--- src/rtl/serial_adder_pkg.sv ---
// serial_adder_pkg: shared state encoding and elaboration helpers
// for the digit-serial adder (clog2, counter width, W/D legality).
package serial_adder_pkg;

  typedef enum logic [1:0] {
    S_IDLE = 2'd0,
    S_RUN  = 2'd1,
    S_DONE = 2'd2
  } state_t;

  function automatic int clog2(input int v);
    int r;
    r = 0;
    for (int i = 0; i < 31; i++)
      if ((1 << r) < v) r++;
    return r;
  endfunction

  function automatic int cnt_w(input int n);
    return (clog2(n) < 1) ? 1 : clog2(n);
  endfunction

  function automatic bit wd_ok(input int w, input int d);
    return (d >= 1) && (d <= w) && ((w % d) == 0);
  endfunction

endpackage

--- src/rtl/serial_adder_add_digit.sv ---
// add_digit: D-bit ripple of full-adder cells.
// Ports: a, b, ci in; s (sum digit), co (carry out), cm (carry into MSB).
module add_digit #(
  parameter int D = 2
) (
  input  logic [D-1:0] a,
  input  logic [D-1:0] b,
  input  logic         ci,
  output logic [D-1:0] s,
  output logic         co,
  output logic         cm
);

  always_comb begin
    logic [D:0] c;
    c    = '0;
    s    = '0;
    c[0] = ci;
    for (int i = 0; i < D; i++) begin
      s[i]   = a[i] ^ b[i] ^ c[i];
      c[i+1] = (a[i] & b[i]) | (c[i] & (a[i] ^ b[i]));
    end
    co = c[D];
    cm = c[D-1];
  end

endmodule

--- src/rtl/serial_adder.sv ---
// serial_adder: W-bit add over W/D cycles, D bits/cycle, LSB first.
// Ports: clk, rst_b, start, x, y, ci (+sub with SERIAL_ADDER_SUB_EN)
// in; busy, done, z, co, ovf out.
module serial_adder
  import serial_adder_pkg::*;
#(
  parameter int W = 8,
  parameter int D = 2
) (
  input  logic         clk,
  input  logic         rst_b,
  input  logic         start,
  input  logic [W-1:0] x,
  input  logic [W-1:0] y,
  input  logic         ci,
`ifdef SERIAL_ADDER_SUB_EN
  input  logic         sub,
`endif
  output logic         busy,
  output logic         done,
  output logic [W-1:0] z,
  output logic         co,
  output logic         ovf
);

  localparam int N  = W / D;
  localparam int CW = cnt_w(N);

  if (!wd_ok(W, D)) begin : g_bad_wd
    $error("serial_adder: W must be a multiple of D");
  end

  state_t         st, st_nxt;
  logic [W-1:0]   xs, ys, zs, z_nxt, y_ld;
  logic           cr;
  logic [CW-1:0]  cnt;
  logic [D-1:0]   sd;
  logic           dco, dcm;
  logic           acc, last;

`ifdef SERIAL_ADDER_SUB_EN
  // ~y with carry-in ci gives x - y - ~ci
  assign y_ld = sub ? ~y : y;
`else
  assign y_ld = y;
`endif

  assign acc  = start && (st != S_RUN);
  assign last = (cnt == CW'(N - 1));
  assign busy = (st == S_RUN);
  assign done = (st == S_DONE);

  add_digit #(.D(D)) u_dig (
    .a  (xs[D-1:0]),
    .b  (ys[D-1:0]),
    .ci (cr),
    .s  (sd),
    .co (dco),
    .cm (dcm)
  );

  // New digit enters the sum register at the MSB end
  if (D == W) begin : g_full
    assign z_nxt = sd;
  end else begin : g_part
    assign z_nxt = {sd, zs[W-1:D]};
  end

  always_comb begin
    st_nxt = st;
    unique case (st)
      S_IDLE:  if (start) st_nxt = S_RUN;
      S_RUN:   if (last)  st_nxt = S_DONE;
      S_DONE:  st_nxt = start ? S_RUN : S_IDLE;
      default: st_nxt = S_IDLE;
    endcase
  end

  always_ff @(posedge clk or negedge rst_b) begin
    if (!rst_b) st <= S_IDLE;
    else        st <= st_nxt;
  end

  always_ff @(posedge clk or negedge rst_b) begin
    if (!rst_b) begin
      xs  <= '0;
      ys  <= '0;
      zs  <= '0;
      cr  <= 1'b0;
      cnt <= '0;
      z   <= '0;
      co  <= 1'b0;
      ovf <= 1'b0;
    end else if (acc) begin
      xs  <= x;
      ys  <= y_ld;
      cr  <= ci;
      cnt <= '0;
    end else if (st == S_RUN) begin
      xs  <= xs >> D;
      ys  <= ys >> D;
      zs  <= z_nxt;
      cr  <= dco;
      cnt <= cnt + 1'b1;
      if (last) begin
        z   <= z_nxt;
        co  <= dco;
        ovf <= dcm ^ dco;
      end
    end
  end

endmodule

--- config.mk ---
export PLATFORM = asap7
export DESIGN_NAME = serial_adder
export DESIGN_NICKNAME = d
export VERILOG_FILES = /design/src/rtl/serial_adder_pkg.sv /design/src/rtl/serial_adder_add_digit.sv /design/src/rtl/serial_adder.sv
export SDC_FILE = /design/constraint.sdc
export NUM_CORES = 1
export LEC_CHECK = 0
export BUFFER_PORTS_ARGS = -buffer_cell BUFx2_ASAP7_75t_R
export CAP_MARGIN = 20
export CELL_PAD_IN_SITES_DETAIL_PLACEMENT = 1
export CELL_PAD_IN_SITES_GLOBAL_PLACEMENT = 1
export CORE_MARGIN = 1.2
export CORE_UTILIZATION = 46
export CORNER = WC
export CTS_CLUSTER_SIZE = 40
export DETAILED_ROUTE_END_ITERATION = 6
export PLACE_DENSITY_LB_ADDON = 0.25
export SLEW_MARGIN = 20
export SYNTH_ARGS = -nofsm -noshare
export SYNTH_HDL_FRONTEND = slang
export SYNTH_SLANG_ARGS = --single-unit
--- constraint.sdc ---
# times in ps, capacitances in fF
create_clock -name clk -period 430 [get_ports clk]
set_input_delay 86 -clock clk [delete_from_list [all_inputs] [get_ports clk]]
set_output_delay 86 -clock clk [all_outputs]
set_load 0.5 [all_outputs]
Word-level counts from Yosys, hierarchy flattened
Index checks and enable logic that the tools add are counted.

Register bits after elaboration: 39. Input port bits: 20. Word-level logic and storage cells: 46.

Reductions and logical operators: 6. Equal/unequal tests: 6. Add/subtract/negate cells: 1. Multiplexer cells: 12. Bitwise gates (word level): 12.

Operators with widths (number): two-way mux 8 bit (4); two-way mux 2 bit (4); case mux 2 bit (3 select lines) (1); XOR 1 bit (5); AND 1 bit (4); == test 2 bit (second input constant) (2); != test 2 x 1 -> 1 bit (second input constant) (2); AND reduction 2 bit (2); two-way mux 1 bit (3); AND reduction 3 bit (1); adder 2 x 1 -> 2 bit (second input constant) (1); == test 2 x 1 -> 1 bit (second input constant) (1); logical NOT 2 bit (1); != test 2 bit (second input constant) (1); bitwise OR 1 bit (2); nonzero test 2 bit (1); logical AND 1 bit (1); NOT 1 bit (1).

Longest topological paths before layout
Depth after elaboration: 7. Gate-level depth with buffers: 6. Gate-level depth less buffers: 6.

Cells and area by module
From an unflattened synthesis, not the netlist that was laid out.

Cell total of the unflattened synthesis: 188. Area, all modules: 27.658 um^2.

By module, submodules not included: serial_adder (sequential area each 14.026 um^2, area each 26.958 um^2, instances 1, cells each 182); add_digit (sequential area each 0.000 um^2, area each 0.700 um^2, instances 1, cells each 6).

Least setup slack after synthesis
Ideal clock, no wire load.

Path kind: register to register. From: register ys[0]. To: register ovf. Required time: 418.1 ps. Setup time: 11.9 ps. Setup slack: 40.9 ps. Clock period less this slack: 389.1 ps. Arrival: 377.2 ps. Cell stages (with the launch flop): 7. Cell sequence: DFFASRHQNx1 > FAx1 > INVx1 > FAx1 > XOR2x2 > OR4x1 > OA21x2.

Cells in the longest elaborated chain, start to end: 6. Elaborated cells between the ends (all ways): 7. Classes of those cells: bitwise (7).

RTL lines: start: declaration (line serial_adder.sv:34) `logic [W-1:0] xs, ys, zs, z_nxt, y_ld;`; start signal: assignment (line serial_adder.sv:96) `ys <= y_ld;`; start signal: assignment (line serial_adder.sv:101) `ys <= ys >> D;`; XOR 1 bit (line serial_adder_add_digit.sv:21) `c[i+1] = (a[i] & b[i]) | (c[i] & (a[i] ^ b[i]));`; AND 1 bit (line serial_adder_add_digit.sv:21); bitwise OR 1 bit (*) (line serial_adder_add_digit.sv:21); AND 1 bit (*) (line serial_adder_add_digit.sv:21); bitwise OR 1 bit (*) (line serial_adder_add_digit.sv:21); via dco (line serial_adder.sv:38) `logic dco, dcm;`; XOR 1 bit (*) (line serial_adder.sv:108) `ovf <= dcm ^ dco;`; end signal: assignment (line serial_adder.sv:108); end: declaration (line serial_adder.sv:23) `output logic ovf`.

The timed path passes the listed nets; every way through them passes the cells marked *. A chain may end at the register's enable or synchronous reset.

Worst setup path in the final report
Same ends and word-level chain as after synthesis.

==> summary.md <==
| Metric | Value |
|---|---|
| Vias in the first global route | ~1700 |
| Initial core utilization | 48.99% |
| Synth top cells by count | 37 x DFFASRHQNx1, 29 x INVx1, 14 x NOR2x1, 14 x OA21x2, 13 x AO221x1 |
| Total gr overflow | 0 |
| First-pass GRT wire length | 852 um |
| M4 WL | 45 um |
| Yosys warns | 1 |
| CP Capture Type | flip-flop |
| Cell Pwr Density | 12330 nW/um^2 |
| Period utilisation layout | between 90% and 100% |
| Htree depth | 2 |
| M2 Wirelength | 205 um |
| Total leakage power | 268.5 nW |
| Max cap viols | 0 |
| DIE HEIGHT | 10.09 um |
| Clock Latency Late Sink | 78 ps |
| DRC | 0 |
| # rows | 27 |
| Synth Flop Type | DFFASRHQNx1 |
| Area contributors post-synth | DFFASRHQNx1 52%, AO221x1 7.0%, OA21x2 5.3% |
| Die W | 10.09 um |
| DP HPWL | 371.3 um |
| Num CTS Buffers | 5 |
| Switching fraction of total power | 35.68% |
| Antenna diode count | 0 |
| Area occupied by multi-input gates | 10.24 um^2 |
| Area Growth Syn to Fin | 19.95% |
| Share of cells above drive strength 1 | 29.67% |
| Yosys top cell by area | DFFASRHQNx1 |
| Largest net degree at the start of global routing | 38 |
| Worst min path class | in2async |
| Net Sw Power | between 0.1 and 0.15 mW |
| Post-route ant nets | 0 |
| Sequential Power Share | 42.4% |
| Ports | 32 |
| Peak VDD IR | 2.989 mV |
| M3 routed wirelength | around 250 um |
| Filler cells | 405 |
| Fin. Hold Viols | 0 |
| WS Path Type | reg2reg |
| Post-Route WL | 523 um |
| Total Power | 0.4021 mW |
| Max Slew Vio Count | 0 |
| Tot GR Track Use | 6.710% |
| Placement Setup Slack | 23.43 ps |
| Cell Int Power | around 0.26 mW |
| Crit path DAT | 489 ps |
| Routability congestion estimate | 0.5340 |
| Routed len/inst | 1.743 um |
| TritonCTS clock tree | built |
| RSZ-0062 raised after global routing | false |
| Setup Viol. Count Final | 0 |
| Post-synthesis register bit count | 37 |
| Setup TNS | 0 ps |
| Fin cells | 300 |
| Min Tclk post-route | 413.7 ps |
| Worst-path clk slew | 49 ps |
| Root buffer selected by CTS | BUFx2 |
| Synth top area share | 51.58% |
| Core area | between 50 and 60 um^2 |
| Syn avg cell area | 0.1511 um^2 |
| Final Skew | 6.974 ps |
| Max incr delay on CP | 120 ps |
| Async SR Flop Fraction | 100.0% |
| Nets | 268 |
| Crit-path max FO | 3 |
| Port buffer count | 31 |
| Comb pwr share | 47.2% |
| Hold buffer count at cts | 0 |
| Vias per cell | 6.090 |
| Crit-path slowest cell | DFFASRHQNx1 |
| Synth cell types | 26 |
| Vias | between 1500 and 2000 |
| Clock buffer depth | 2 |
| Most common cell in the synthesized netlist | DFFASRHQNx1 |
| Rel. slew slack | 39.27% |
| Max Fclk | 2.417 GHz |
| Die footprint | 101.8 um^2 |
| First-pass detailed-route iteration total | 4 |
| Reg area | 14.03 um^2 |
| Initial DRC Count | 71 |
| Crit path top cell by count | FAx1 |
| Final setup margin | 16.33 ps |
| Syn Std Cell Area | roughly 27 um^2 |
| Post-Syn Instances | 180 |
| Startpoint types | flip-flop |
| Placed Cells | 290 |
| Seq/Total Area, Yosys | roughly 52% |
| Worst-path cell chain | FAx1 > INVx1 > FAx1 > XOR2x2 > OR4x1 > OA21x2 |
| CP Data Required Time | 505 ps |
| # clock sinks | 37 |
| Clock power frac | 10.3% |
| Status | complete, no violations |
| Worst slew pin tran | slightly below 200 ps |
==> registers in the layout, indices dropped and copies added, names as in the netlist <==
register  count
st            2
xs            8
co            1
cr            1
ovf           1
zs            6
ys            8
cnt           2
z             8
==> stage by stage <==
stage / utilization, % / hold slack [ps] / instance area (um^2)
6_report: 58.76 / 21.36 / 32.62
5_1_grt: 58.76 / 23.18 / 32.62
4_1_cts: 58.47 / 45.21 / 32.46
3_5_place_dp: 57.21 / 84.10 / 31.76
3_3_place_gp: 57.21 / 83.05 / 31.76
2_1_floorplan: - / 57.75 / 28.77
==> cells in the final DEF, fill, tap and decap left out <==
cell,n
AO22x1,1
AND3x1,6
INVx3,2
DFFASRHQNx1,37
NAND2x1,4
INVx1,29
AOI21x1,10
AO21x1,6
NOR2x1,14
AND4x1,11
BUFx6f,1
XOR2x2,1
BUFx8,1
OR3x1,2
BUFx2,41
AO221x1,13
OA21x2,14
NAND2x2,1
BUFx3,2
OA211x2,6
INVx8,1
BUFx5,1
OR2x2,1
TIEHIx1,37
OR4x1,1
FAx1,2
AND2x2,1
==> metal layers <==
metal	up-vias	GRT usage, %	share of wire, %
M1	695	-	-
M2	1024	15.67	39
M3	88	12.39	48
M4	20	2.460	8.6
M5	0	2.595	4.2
M6	0	0	0
M7	-	0	0
==> layout make-up <==
type | instances | area share, %
flip-flops and latches | 37 | 43.00
multi-input cells | 94 | 31.38
repair buffers | 39 | 9.164
tie cells | 37 | 4.962
well taps | 54 | 4.828
inverters | 32 | 4.783
clock buffers | 7 | 1.878
==> kinds of logic (layout without fill, tap and decap cells) <==
logic type | after synthesis | after routing | synth area share (%)
fa+ha+maj | 2 | 2 | 1.501
other cells | 1 | 37 | 0.1609
buf+inv | 48 | 78 | 10.62
flops | 37 | 37 | 51.58
simple gates | 41 | 41 | 14.05
compound gates | 50 | 50 | 21.50
xor+xnor | 1 | 1 | 0.5898
==> power groups by stage <==
| stage | Combinational [mW] | Clock (mW) | Sequential, mW |
|---|---|---|---|
| 2_1_floorplan | 0.158 | 0 | 0.170 |
| 3_3_place_gp | 0.184 | 0 | 0.172 |
| 3_5_place_dp | 0.186 | 0 | 0.174 |
| 4_1_cts | 0.189 | 0.0422 | 0.171 |
| 5_1_grt | 0.203 | 0.0445 | 0.174 |
| 6_report | 0.190 | 0.0416 | 0.171 |
==> critical path, delay by kind of cell (launching register included) <==
family                     cells  cell delay [ps]
buffers and inverters          1               33
DFF                            1              120
adders and majority gates      2              116
xor gates and xnor gates       1               55
and+or+nand+nor                1               59
AOI/OAI and AO/OA              1               28
==> final timing paths <==
check                            from    end  slack [ps]  cells past startpoint
worst min register to register   z[4]   z[4]          83                      1
worst max-delay path            ys[0]    ovf          16                      6
worst min-delay path            rst_b   z[6]          21                      1
worst max register to register  ys[0]    ovf          16                      6
max in group asynchronous       rst_b   z[2]         358                      1
min in group clk                 y[6]  ys[6]          47                      2
==> repair_timing <==
| action | in CTS | in global routing |
|---|---|---|
| endpoints found under the setup margin | 2 | 1 |
| resized for setup | 1 | 0 |
| setup buffers | 1 | 2 |
No activity file was read; power rests on OpenSTA's default activity.
